File: src/rtl/boot_loader_pkg.sv
// Shared definitions for the instruction-memory boot loader: FSM states,
// default start-of-image byte and the image byte-order constants.
package boot_loader_pkg;

   typedef enum logic [2:0] {
      IDLE,
      LEN_HI,
      LEN_LO,
      DATA,
      CHK,
      DONE,
      ERR
   } boot_state_e;

   localparam logic [7:0]  DEFAULT_MAGIC  = 8'hA5;
   localparam int unsigned BYTES_PER_WORD = 4;
   localparam bit          LEN_MSB_FIRST  = 1'b1;
   localparam bit          WORD_MSB_FIRST = 1'b1;

endpackage

File: src/rtl/word_assembler.sv
// Packs accepted stream bytes into 32-bit words; word_valid_o and word_o are
// combinational on the accept of the last byte so the caller can register them.
module word_assembler
   import boot_loader_pkg::*;
(
   input  logic        clk,
   input  logic        rst_n,
   input  logic        take_i,
   input  logic [7:0]  byte_i,
   output logic        word_valid_o,
   output logic [31:0] word_o
);

   localparam int CNT_W = $clog2(BYTES_PER_WORD);

   logic [CNT_W-1:0] cnt_q, cnt_d;
   logic [23:0]      shift_q, shift_d;

   // Only the first three bytes are stored; the fourth is merged on the fly.
   always_comb begin
      cnt_d   = cnt_q;
      shift_d = shift_q;
      if (take_i) begin
         cnt_d   = cnt_q + CNT_W'(1);
         shift_d = WORD_MSB_FIRST ? {shift_q[15:0], byte_i} : {byte_i, shift_q[23:8]};
      end
   end

   assign word_valid_o = take_i && (cnt_q == CNT_W'(BYTES_PER_WORD - 1));
   assign word_o       = WORD_MSB_FIRST ? {shift_q, byte_i} : {byte_i, shift_q};

   always_ff @(posedge clk or negedge rst_n) begin
      if (!rst_n) begin
         cnt_q   <= '0;
         shift_q <= '0;
      end else begin
         cnt_q   <= cnt_d;
         shift_q <= shift_d;
      end
   end

endmodule

File: src/rtl/imem_boot_loader.sv
// Boot loader: parses MAGIC/length/words from a byte stream, writes imem and
// releases the core. Define BOOT_CHECKSUM_EN to require a trailing XOR byte.
module imem_boot_loader
   import boot_loader_pkg::*;
#(
   parameter int unsigned ADDR_W = 8,
   parameter logic [7:0]  MAGIC  = DEFAULT_MAGIC
)
(
   input  logic              clk,
   input  logic              rst_n,
   input  logic              rx_valid,
   input  logic [7:0]        rx_data,
   output logic              rx_ready,
   output logic              imem_we,
   output logic [ADDR_W-1:0] imem_addr,
   output logic [31:0]       imem_wdata,
   output logic              cpu_rst_n,
   output logic              boot_done,
   output logic              boot_err
);

`ifdef BOOT_CHECKSUM_EN
   localparam boot_state_e AFTER_DATA = CHK;
`else
   localparam boot_state_e AFTER_DATA = DONE;
`endif
   localparam logic [31:0] DEPTH = 32'd1 << ADDR_W;

   boot_state_e       state_q, state_d;
   logic [15:0]       len_q, len_d;
   logic [31:0]       len_full;
   logic [ADDR_W-1:0] idx_q, idx_d;

   logic              rx_ready_q;
   logic              imem_we_q;
   logic [ADDR_W-1:0] imem_addr_q;
   logic [31:0]       imem_wdata_q;
   logic              boot_done_q;
   logic              boot_err_q;
   logic              cpu_rst_n_q;

   logic              accept;
   logic              take;
   logic              word_valid;
   logic [31:0]       asm_word;

   assign accept = rx_valid && rx_ready_q;
   assign take   = accept && (state_q == DATA);

   word_assembler u_word_assembler (
      .clk          (clk),
      .rst_n        (rst_n),
      .take_i       (take),
      .byte_i       (rx_data),
      .word_valid_o (word_valid),
      .word_o       (asm_word)
   );

`ifdef BOOT_CHECKSUM_EN
   logic [7:0] chk_q, chk_d;

   always_comb begin
      chk_d = chk_q;
      if (accept && (state_q == LEN_HI || state_q == LEN_LO || state_q == DATA)) begin
         chk_d = chk_q ^ rx_data;
      end
   end

   always_ff @(posedge clk or negedge rst_n) begin
      if (!rst_n) begin
         chk_q <= '0;
      end else begin
         chk_q <= chk_d;
      end
   end
`endif

   always_comb begin
      state_d  = state_q;
      len_d    = len_q;
      idx_d    = idx_q;
      len_full = {16'd0, len_q};
      unique case (state_q)
         IDLE: begin
            if (accept && rx_data == MAGIC) state_d = LEN_HI;
         end
         LEN_HI: begin
            if (accept) begin
               if (LEN_MSB_FIRST) len_d[15:8] = rx_data;
               else               len_d[7:0]  = rx_data;
               state_d = LEN_LO;
            end
         end
         LEN_LO: begin
            if (accept) begin
               if (LEN_MSB_FIRST) len_d[7:0]  = rx_data;
               else               len_d[15:8] = rx_data;
               len_full = {16'd0, len_d};
               // Oversize images are refused before any write so idx never wraps.
               if (len_full > DEPTH)      state_d = ERR;
               else if (len_full == '0)   state_d = AFTER_DATA;
               else                       state_d = DATA;
            end
         end
         DATA: begin
            if (word_valid) begin
               if (32'(idx_q) + 32'd1 == len_full) state_d = AFTER_DATA;
               else                                idx_d   = idx_q + ADDR_W'(1);
            end
         end
         CHK: begin
`ifdef BOOT_CHECKSUM_EN
            if (accept) state_d = (rx_data == chk_q) ? DONE : ERR;
`endif
         end
         DONE, ERR: begin
         end
         default: state_d = IDLE;
      endcase
   end

   // cpu_rst_n trails boot_done by one edge so the last write retires first.
   always_ff @(posedge clk or negedge rst_n) begin
      if (!rst_n) begin
         state_q      <= IDLE;
         len_q        <= '0;
         idx_q        <= '0;
         rx_ready_q   <= 1'b0;
         imem_we_q    <= 1'b0;
         imem_addr_q  <= '0;
         imem_wdata_q <= '0;
         boot_done_q  <= 1'b0;
         boot_err_q   <= 1'b0;
         cpu_rst_n_q  <= 1'b0;
      end else begin
         state_q      <= state_d;
         len_q        <= len_d;
         idx_q        <= idx_d;
         rx_ready_q   <= !(state_d == DONE || state_d == ERR);
         imem_we_q    <= word_valid;
         if (word_valid) begin
            imem_addr_q  <= idx_q;
            imem_wdata_q <= asm_word;
         end
         boot_done_q  <= (state_d == DONE);
         boot_err_q   <= (state_d == ERR);
         cpu_rst_n_q  <= boot_done_q;
      end
   end

   assign rx_ready   = rx_ready_q;
   assign imem_we    = imem_we_q;
   assign imem_addr  = imem_addr_q;
   assign imem_wdata = imem_wdata_q;
   assign boot_done  = boot_done_q;
   assign boot_err   = boot_err_q;
   assign cpu_rst_n  = cpu_rst_n_q;

endmodule

File: config.mk
export PLATFORM = ihp-sg13g2
export DESIGN_NAME = imem_boot_loader
export DESIGN_NICKNAME = d
export VERILOG_FILES = /design/src/rtl/boot_loader_pkg.sv /design/src/rtl/word_assembler.sv /design/src/rtl/imem_boot_loader.sv
export SDC_FILE = /design/constraint.sdc
export NUM_CORES = 1
export LEC_CHECK = 0
export BUFFER_PORTS_ARGS = -buffer_cell sg13g2_buf_2
export CELL_PAD_IN_SITES_DETAIL_PLACEMENT = 1
export CELL_PAD_IN_SITES_GLOBAL_PLACEMENT = 1
export CORE_MARGIN = 30
export CORE_UTILIZATION = 40
export CTS_CLUSTER_DIAMETER = 150
export DETAILED_ROUTE_END_ITERATION = 8
export PLACE_DENSITY = 0.79
export SLEW_MARGIN = 20
export SYNTH_ARGS = -nofsm -noshare
export SYNTH_HDL_FRONTEND = slang
export SYNTH_SLANG_ARGS = --single-unit
File: constraint.sdc
create_clock -name clk -period 2.35 [get_ports clk]
set_input_delay 0.47 -clock clk [delete_from_list [all_inputs] [get_ports clk]]
set_output_delay 0.47 -clock clk [all_outputs]
set_load 0.03 [all_outputs]
# Word level (Yosys, flattened, before mapping)
# Index checks and enable logic that the tools add are counted.
op_classes:
  addsub: 3
  magnitude_cmp: 1
  eq_ne: 11
  muxes: 8
  bitwise_logic: 1
  reduce_logical: 12
ops:
  columns: ["op", "count"]
  rows:
  - ["$mux W3", 7]
  - ["$eq A9 B16 Y1", 1]
  - ["$gt A16 B9 Y1 const B", 1]
  - ["$logic_not A16 Y1", 1]
  - ["$eq A3 B3 Y1 const B", 5]
  - ["$pmux W3 S5", 1]
  - ["$add A8 B1 Y9 const B", 1]
  - ["$add A8 B1 Y8 const B", 1]
  - ["$eq A8 B8 Y1 const B", 1]
  - ["$eq A3 B2 Y1 const B", 2]
  - ["$logic_and A1 B1 Y1", 4]
  - ["$reduce_and A2 Y1", 2]
  - ["$eq A3 B1 Y1 const B", 1]
  - ["$logic_not A3 Y1", 1]
  - ["$reduce_and A3 Y1", 1]
  - ["$reduce_or A3 Y1", 1]
  - ["$add A2 B1 Y2 const B", 1]
  - ["$eq A2 B2 Y1 const B", 1]
  - ["$logic_not A1 Y1", 1]
  - ["$logic_or A1 B1 Y1", 1]
  - ["$not A1 Y1", 1]
word_totals:
  regBits: 98
  input_bits: 11
  output_inout_bits: 45
  wordCells: 49

# Depth between registers and ports, before layout
# Gate-level depths: netlist of the first run.
depth:
  depth_word: 8
  depth_mapped: 8

# Hierarchy
# From an unflattened synthesis of the first run, not the netlist that was laid out.
hier_totals:
  cells_unflattened: 311
  hier_area_um2: 7667.5
modules_own_cells:
  columns: ["module", "instances", "cells_per_inst", "area_per_inst_um2"]
  rows:
  - ["imem_boot_loader", 1, 246, 5704.4]
  - ["word_assembler", 1, 65, 1963.2]

# Least setup slack after synthesis of the first run
# Ideal clock, no wire load.
synth_path:
  path_type: "in2reg"
  from: "input port rx_valid"
  to: "register imem_wdata_q[12], in the netlist imem_wdata[12]"
  setup_ns: 0.122
  arrival_ns: 1.370
  required_ns: 2.228
  path_slack_ns: 0.858
  cell_stages: 8
  n_path_buf: 3
  path_cell_list: "nand3b_1 nor2_2 buf_8 nand3_1 buf_4 inv_4 buf_4 mux2_1"
synth_between:
  elab_chain_cells: 3
synth_rtl:
  columns: ["element", "line_no", "rtl"]
  rows:
  - ["start, declared", "imem_boot_loader.sv:12", "input logic rx_valid,"]
  - ["$logic_and A1 B1 Y1", "imem_boot_loader.sv:48", "assign accept = rx_valid && rx_ready_q;"]
  - ["$logic_and A1 B1 Y1", "imem_boot_loader.sv:49", "assign take = accept && (state_q == DATA);"]
  - ["$logic_and A1 B1 Y1", "word_assembler.sv:29", "assign word_valid_o = take_i && (cnt_q == CNT_W'(BYTES_PER_WORD - 1));"]
  - ["end signal, assigned", "imem_boot_loader.sv:144", "imem_wdata_q <= asm_word;"]
  - ["end, declared", "imem_boot_loader.sv:38", "logic [31:0] imem_wdata_q;"]
# No other way between the ends.
# A chain may end at the register's enable or synchronous reset.

# Worst setup path after layout of the first run
layout_path:
  from: "register idx_q[2]"
  to: "register idx_q[1]"
layout_between:
  elab_chain_cells: 4
layout_rtl:
  columns: ["element", "line_no", "rtl"]
  rows:
  - ["start, declared", "imem_boot_loader.sv:33", "logic [ADDR_W-1:0] idx_q, idx_d;"]
  - ["start signal, assigned", "imem_boot_loader.sv:139", "idx_q <= idx_d;"]
  - ["$add A8 B1 Y9", "imem_boot_loader.sv:108", "if (32'(idx_q) + 32'd1 == len_full) state_d = AFTER_DATA;"]
  - ["$eq A9 B16 Y1", "imem_boot_loader.sv:108", null]
  - ["$not A1 Y1 (no source line)", null, null]
  - ["$reduce_and A3 Y1 (no source line)", null, null]
# No other way between the ends.

==> summary.txt, run 1 <==
Initial Utilization: 40.3%
Final nets: 397
Area growth, synth to finish: 14.2%
detailed-route via count: 2,488
fin crit share: 74.6%
Cell Pwr Density: 378 nW/µm²
register share of total power: 69.6%
Slew Limit Fails: 0
Post-CTS Hold Buffers: 0
die area: 38,600 µm²
Reg2Reg Setup Slack: 0.60 ns
Post-DRT Antenna Nets: 0
Comb pwr share: 1.3%
failing checks: max-fanout violations
Post-Route WL: 13,000 µm
DRC violations left: 0
initial antenna violation count: 0
Top Ports: 56
HPWL Detailed: 10,200 µm
Max clock buf depth: 2
unrepaired setup endpoints after global routing: no
CTS tree: built
Metal2 wire length: 6970 µm
synthesized area: 7450 µm²
Hold WC Path Type: flop to flop
max-fanout violation count: 1
RD Place Congestion: 0.516
Layout fillers: 1,149
WP data required: 2.56 ns
postcts setup bufs: 0
dpl cells: 367
share of total power in the clock network: 29.2%
first-pass GRT wire length: 20,000 µm
Startpoint Class: flop
skew final: 0.00699 ns
worst skew pair latency: 0.34 ns
most frequent cells after synthesis: dfrbpq_1, mux2_1, nand2_1
grt ovf: 0
top-count cell post-synth: dfrbpq_1
Arr. time, crit path: 1.96 ns
Pleak: 641 nW
die height: 197 µm
max-cap viol count: 0
Yosys reg bits: 98
outcome: finished with violations
fin cells: 398
switching power: 0.000438 W
TNS Setup: 0 ns
Clock transition at path regs: 0.04 ns
hold_ws: 0.207 ns
area leader, netlist: dfrbpq_1
Post-Syn Nets: 305
well tap count: 0
Metal3 wire length: 6020 µm
Peak Freq: 570 MHz
worst-margin pin slew: 0.453 ns
Yosys top cell area share: 64.4%
min cycle time layout: 1.75 ns
core area: 18,500 µm²
WL Metal4: 49 µm
ranking of synthesized cells by area: dfrbpq_1, mux2_1, xnor2_1
Syn Area/Cell: 25.4 µm²
initial DRC count: 65
wire per inst: 32.7 µm
Row Count: 36
Die Wd: 197 µm
Slew headroom: 81.9%
largest net degree at the start of global routing: 17
synth warn: 1
Int Pwr: 0.00278 W
H-tree depth: 4
maximum fanout along the worst path: 8
Setup crit end kind: flop
all-layer global routing usage: 4.62%
input/output buffers: 55
Netlist cell types: 30
share of cells above drive strength 1: 20.4%
ys flop type: dfrbpq_1
Pwr Total: 0.00322 W
Hold Vio Cnt, Final: 0
Post-Synthesis Cells: 294
Final setup violation count: 0
Setup Crit Path Kind: flop to flop
CTS Root Cell: buf_4
antenna diode count: 0
switching share of power: 13.6%
Seq/Total Area, Yosys: 64.4%
vias per cell: 6.25
Resized Gates After CTS: 0
Sink Count: 98
Max rail drop VDD: 2.33 mV
CTS Buf Count: 17
drt first pass iters: 4
vias in the first global route: 2,829
==> power by group through the flow <==
stage	sequential [W]	clock [W]	combinational [W]
6_report	0.00224	0.000938	0.0000411
5_1_grt	0.00223	0.00102	0.0000458
4_1_cts	0.00224	0.000960	0.0000422
3_5_place_dp	0.00226	0	0.0000422
3_3_place_gp	0.00226	0	0.0000413
2_1_floorplan	0.00226	0	0.000000826
==> routing by layer <==
metal,GRT usage (%),up-vias,share of wire (%)
Metal5,0,-,0
Metal4,0,0,0.38
Metal3,7.91,10,46
Metal2,10.9,1162,53
Metal1,-,1316,-
==> sequential cells by signal, summed over array words and instances, names as in the netlist <==
register	flops
cpu_rst_n	1
u_word_assembler.cnt_q	2
imem_we	1
imem_wdata	32
len_q	16
state_q	3
rx_ready	1
u_word_assembler.shift_q	24
idx_q	8
boot_done	1
imem_addr	8
boot_err	1
==> kinds of logic (layout without fill, tap and decap cells) <==
group                     count (synthesis)  in the layout  synth area share (%)
DFF                                      98             98                  64.4
muxes                                    77             77                  18.7
and+or+nand+nor                          65             65                  8.76
xor gates and xnor gates                 19             19                  3.70
buffers and inverters                    19            123                  2.34
AOI/OAI and AO/OA                        16             16                  2.04
==> per-stage QoR <==
step / area, µm² / setup slack (ns) / util, %
final: 8510 / 0.597 / 46.0
after global routing: 8510 / 0.503 / 46.0
after CTS: 8510 / 0.591 / 46.0
after detailed placement: 8040 / 0.405 / 43.5
after global placement: 8040 / 0.479 / 43.5
after floorplan: 7450 / 0.858 / -
==> placed cells by master, fill, tap and decap left out <==
cell type | netlist | routed
a21oi_1 | 2 | 2
a221oi_1 | 1 | 1
a22oi_1 | 1 | 1
and2_1 | 4 | 4
and4_1 | 1 | 1
buf_1 | 4 | 25
buf_2 | 1 | 58
buf_4 | 4 | 1
buf_8 | 1 | 16
dfrbpq_1 | 98 | 98
inv_1 | 8 | 22
inv_4 | 1 | 1
mux2_1 | 77 | 77
nand2_1 | 13 | 13
nand2b_1 | 4 | 4
nand3_1 | 6 | 6
nand3b_1 | 4 | 4
nand4_1 | 5 | 5
nor2_1 | 6 | 6
nor2_2 | 1 | 1
nor3_1 | 4 | 4
nor3_2 | 3 | 3
nor4_1 | 7 | 7
nor4_2 | 1 | 1
o21ai_1 | 12 | 12
or2_1 | 2 | 2
or3_1 | 1 | 1
or4_1 | 3 | 3
xnor2_1 | 10 | 10
xor2_1 | 9 | 9
==> path summary, 6_finish.rpt <==
kind / endpoint / from / cells past startpoint
min: cpu_rst_n / boot_done / 0
min in group asynchronous: imem_wdata[2] / rst_n / 1
max: idx_q[1] / idx_q[2] / 7
max in group asynchronous: imem_addr[7] / rst_n / 4
max reg2reg: idx_q[1] / idx_q[2] / 7
min reg2reg: cpu_rst_n / boot_done / 0
==> critical path, cell delays in order, from the launching register on <==
cell,delay (ns)
dfrbpq_1,0.26
nand4_1,0.40
or4_1,0.28
nand4_1,0.05
a22oi_1,0.15
nor3_2,0.25
nand3b_1,0.14
xnor2_1,0.09
==> area by class of cell <==
class	count	area (µm²)	area share (%)
Timing Repair Buffer	83	708	8.32
Sequential cell	98	4800	56.4
Clock buffer	17	392	4.61
Clock inverter	14	76.2	0.896
Inverter	9	54.4	0.640
Multi-Input combinational cell	177	2480	29.1
Note: power is estimated with default switching activity, not from simulation.
==> run 2, diff against run 1 <==
- PLACE_DENSITY: 0.79 -> 0.82
- clock period: 2.35 -> 1.6 ns (I/O delays scaled with it)
==> run 2 against run 1 <==
The flow still finishes with violations (max-fanout violations). Sequential power increased by 46%. Setup slack lost 0.47 ns. Combinational power is 46% higher. Largest power group unchanged. Non-clock buffer count is 14 higher.
==> summary.txt, run 2 (synthesis gave the netlist of run 1 again) <==
outcome: finished with violations
failing checks: max-fanout violations
Final nets: 411 (+3.5%)
antenna diode count: 0 (unchanged)
switching share of power: 13.9% (+0.23 points)
wire per inst: 33.2 µm (+1.4%)
Max stage delay cell, worst path: dfrbpq_1
Max rail drop VDD: 8.44 mV (+260%)
die area: 38,600 µm² (unchanged)
Top Ports: 56 (unchanged)
Worst path max stage delay: 0.23 ns (-0.17 ns)
CTS Root Cell: buf_4
HPWL Detailed: 10,400 µm (+2.3%)
Pleak: 631 nW (-1.5%)
Post-CTS Hold Buffers: 0 (unchanged)
skew final: 0.00354 ns (-0.00344 ns)
Setup crit end kind: flop
Reg area: 4800 µm² (unchanged)
commonest non-fill, non-tap cell in the layout: dfrbpq_1
input/output buffers: 55 (unchanged)
switching power: 0.000656 W (+50%)
max reg flops: 32 (unchanged)
Post-DRT Antenna Nets: 0 (unchanged)
worst-margin pin slew: 0.241 ns (-0.212 ns)
hold_ws: 0.221 ns (+0.0143 ns)
unrepaired setup endpoints after global routing: no
Worst R2R End: idx_q[5]
TNS Setup: 0 ns (unchanged)
Die Wd: 197 µm (unchanged)
H-tree depth: 4 (unchanged)
Hold WC Path Type: input port to flop
Row Count: 36 (unchanged)
Final Core Density: 46.7% (+0.71 points)
Setup Crit Path Kind: flop to flop
detailed-route via count: 2,606 (+4.7%)
Layout fillers: 1,160 (+0.96%)
vias in the first global route: 2,852 (+0.81%)
Initial Utilization: 40.3% (unchanged)
vias per cell: 6.33 (+1.2%)
reg-to-reg startpoint: idx_q[2]
Comb pwr share: 1.3% (about the same)
Max clock buf depth: 2 (unchanged)
min-delay src: rx_data[1]
CTS Buf Count: 17 (unchanged)
drt first pass iters: 4 (unchanged)
Cell Pwr Density: 548 nW/µm² (+45%)
Worst Slack Setup Final: 0.126 ns (-0.471 ns)
Startpoint Class: flop
RD Place Congestion: 0.525 (+1.8%)
dpl ws: 0.0676 ns (-0.337 ns)
CP Cell Sequence: buf_1, nand3_1, nor3_2, mux2_1, nand3_1, nor3_2, buf_8, nor4_1, xor2_1
grt ovf: 0 (unchanged)
share of total power in the clock network: 29.4% (+0.2 points)
share of cells above drive strength 1: 20.4% (+0.037 points)
Slew headroom: 90.4% (+8.5 points)
WHS Endpoint: u_word_assembler.shift_q[1]
multi-input gate area in the final layout: 2490 µm² (+0.44%)
max-cap viol count: 0 (unchanged)
well tap count: 0 (unchanged)
CP top delay family: simple AND/OR/NAND/NOR gates
Final setup violation count: 0 (unchanged)
Int Pwr: 0.00408 W (+47%)
Reg2Reg Setup Slack: 0.13 ns (-0.47 ns)
Hold Path Stages: 2 (+2)
Area growth, synth to finish: 15.9%
die height: 197 µm (unchanged)
worst skew pair latency: 0.34 ns (about the same)
Clock transition at path regs: 0.04 ns (about the same)
commonest cells after routing, fill and taps aside: dfrbpq_1, mux2_1, buf_2, buf_1, inv_1
fin crit share: 92.1% (+18 points)
Sink Count: 98 (unchanged)
Critical Path Stages: 9 (+2)
all-layer global routing usage: 4.79% (+0.17 points)
maximum fanout along the worst path: 8 (unchanged)
Post-Route WL: 13,700 µm (+5.0%)
Buf/Inv on CP: 2 (+2)
largest net degree at the start of global routing: 17 (unchanged)
Hold Vio Cnt, Final: 0 (unchanged)
WP data required: 1.81 ns (-0.75 ns)
R2R cell count: 9 (+2)
core area: 18,500 µm² (unchanged)
Arr. time, crit path: 1.69 ns (-0.27 ns)
Peak Freq: 678 MHz (+19%)
first-pass GRT wire length: 20,800 µm (+3.7%)
DRC violations left: 0 (unchanged)
register share of total power: 69.4% (-0.2 points)
Slew Limit Fails: 0 (unchanged)
min cycle time layout: 1.47 ns (-0.279 ns)
max-fanout violation count: 1 (unchanged)
CTS tree: built
initial antenna violation count: 0 (unchanged)
initial DRC count: 88 (+35%)
run 2: cell count changes in the layout (fill, tap and decap cells not counted):
| cell | previous run | this run |
|---|---|---|
| buf_1 | 25 | 37 |
| buf_8 | 16 | 17 |
| nor4_2 | 1 | 2 |
| nor4_1 | 7 | 6 |
| buf_2 | 58 | 59 |
run 2: timing repair:
item,CTS,global route
gates resized for setup,0,1
setup buffers,0,2
setup endpoints to repair,0,10
hold endpoints to repair,0,0
run 2: cell type report:
| cell class | count | share of cell area, % |
|---|---|---|
| clock buffer | 17 | 4.54 |
| sequential | 98 | 55.6 |
| clock inverter | 14 | 0.882 |
| multi-input combinational | 177 | 28.8 |
| inverter | 9 | 0.630 |
| timing repair buffer | 97 | 9.58 |
run 2: worst max path at each step:
stage,to,startpoint,slack [ns]
2_1_floorplan,imem_wdata[12],rx_valid,0.26
3_3_place_gp,imem_addr[0],rx_valid,0.15
3_5_place_dp,imem_addr[6],rx_valid,0.07
4_1_cts,idx_q[7],idx_q[2],0.04
5_1_grt,idx_q[5],idx_q[6],0.01
6_report,idx_q[5],idx_q[2],0.13
run 2: power groups by stage:
stage / sequential [W] / clock (W) / combinational, W
3_3_place_gp: 0.00332 / 0 / 0.0000586
5_1_grt: 0.00328 / 0.00151 / 0.0000670
3_5_place_dp: 0.00332 / 0 / 0.0000613
4_1_cts: 0.00328 / 0.00143 / 0.0000612
6_report: 0.00328 / 0.00139 / 0.0000600
2_1_floorplan: 0.00332 / 0 / 0.00000120
run 2: per-stage QoR:
step	cell area (µm²)	power [W]	std cells
floorplan	7450	0.00333	294
global placement	8130	0.00338	379
detailed placement	8130	0.00338	379
CTS	8600	0.00477	410
global route	8640	0.00485	412
finish	8640	0.00474	412
run 2: routing by layer:
| metal | global-route usage, % | routed length (µm) | share of wire (%) | vias up |
|---|---|---|---|---|
| Metal2 | 11.7 | 7240 | 53 | 1232 |
| Metal4 | 0.0568 | 203 | 1.5 | 0 |
| Metal1 | - | - | - | 1344 |
| Metal5 | 0 | 0 | 0 | - |
| Metal3 | 7.85 | 6240 | 46 | 30 |
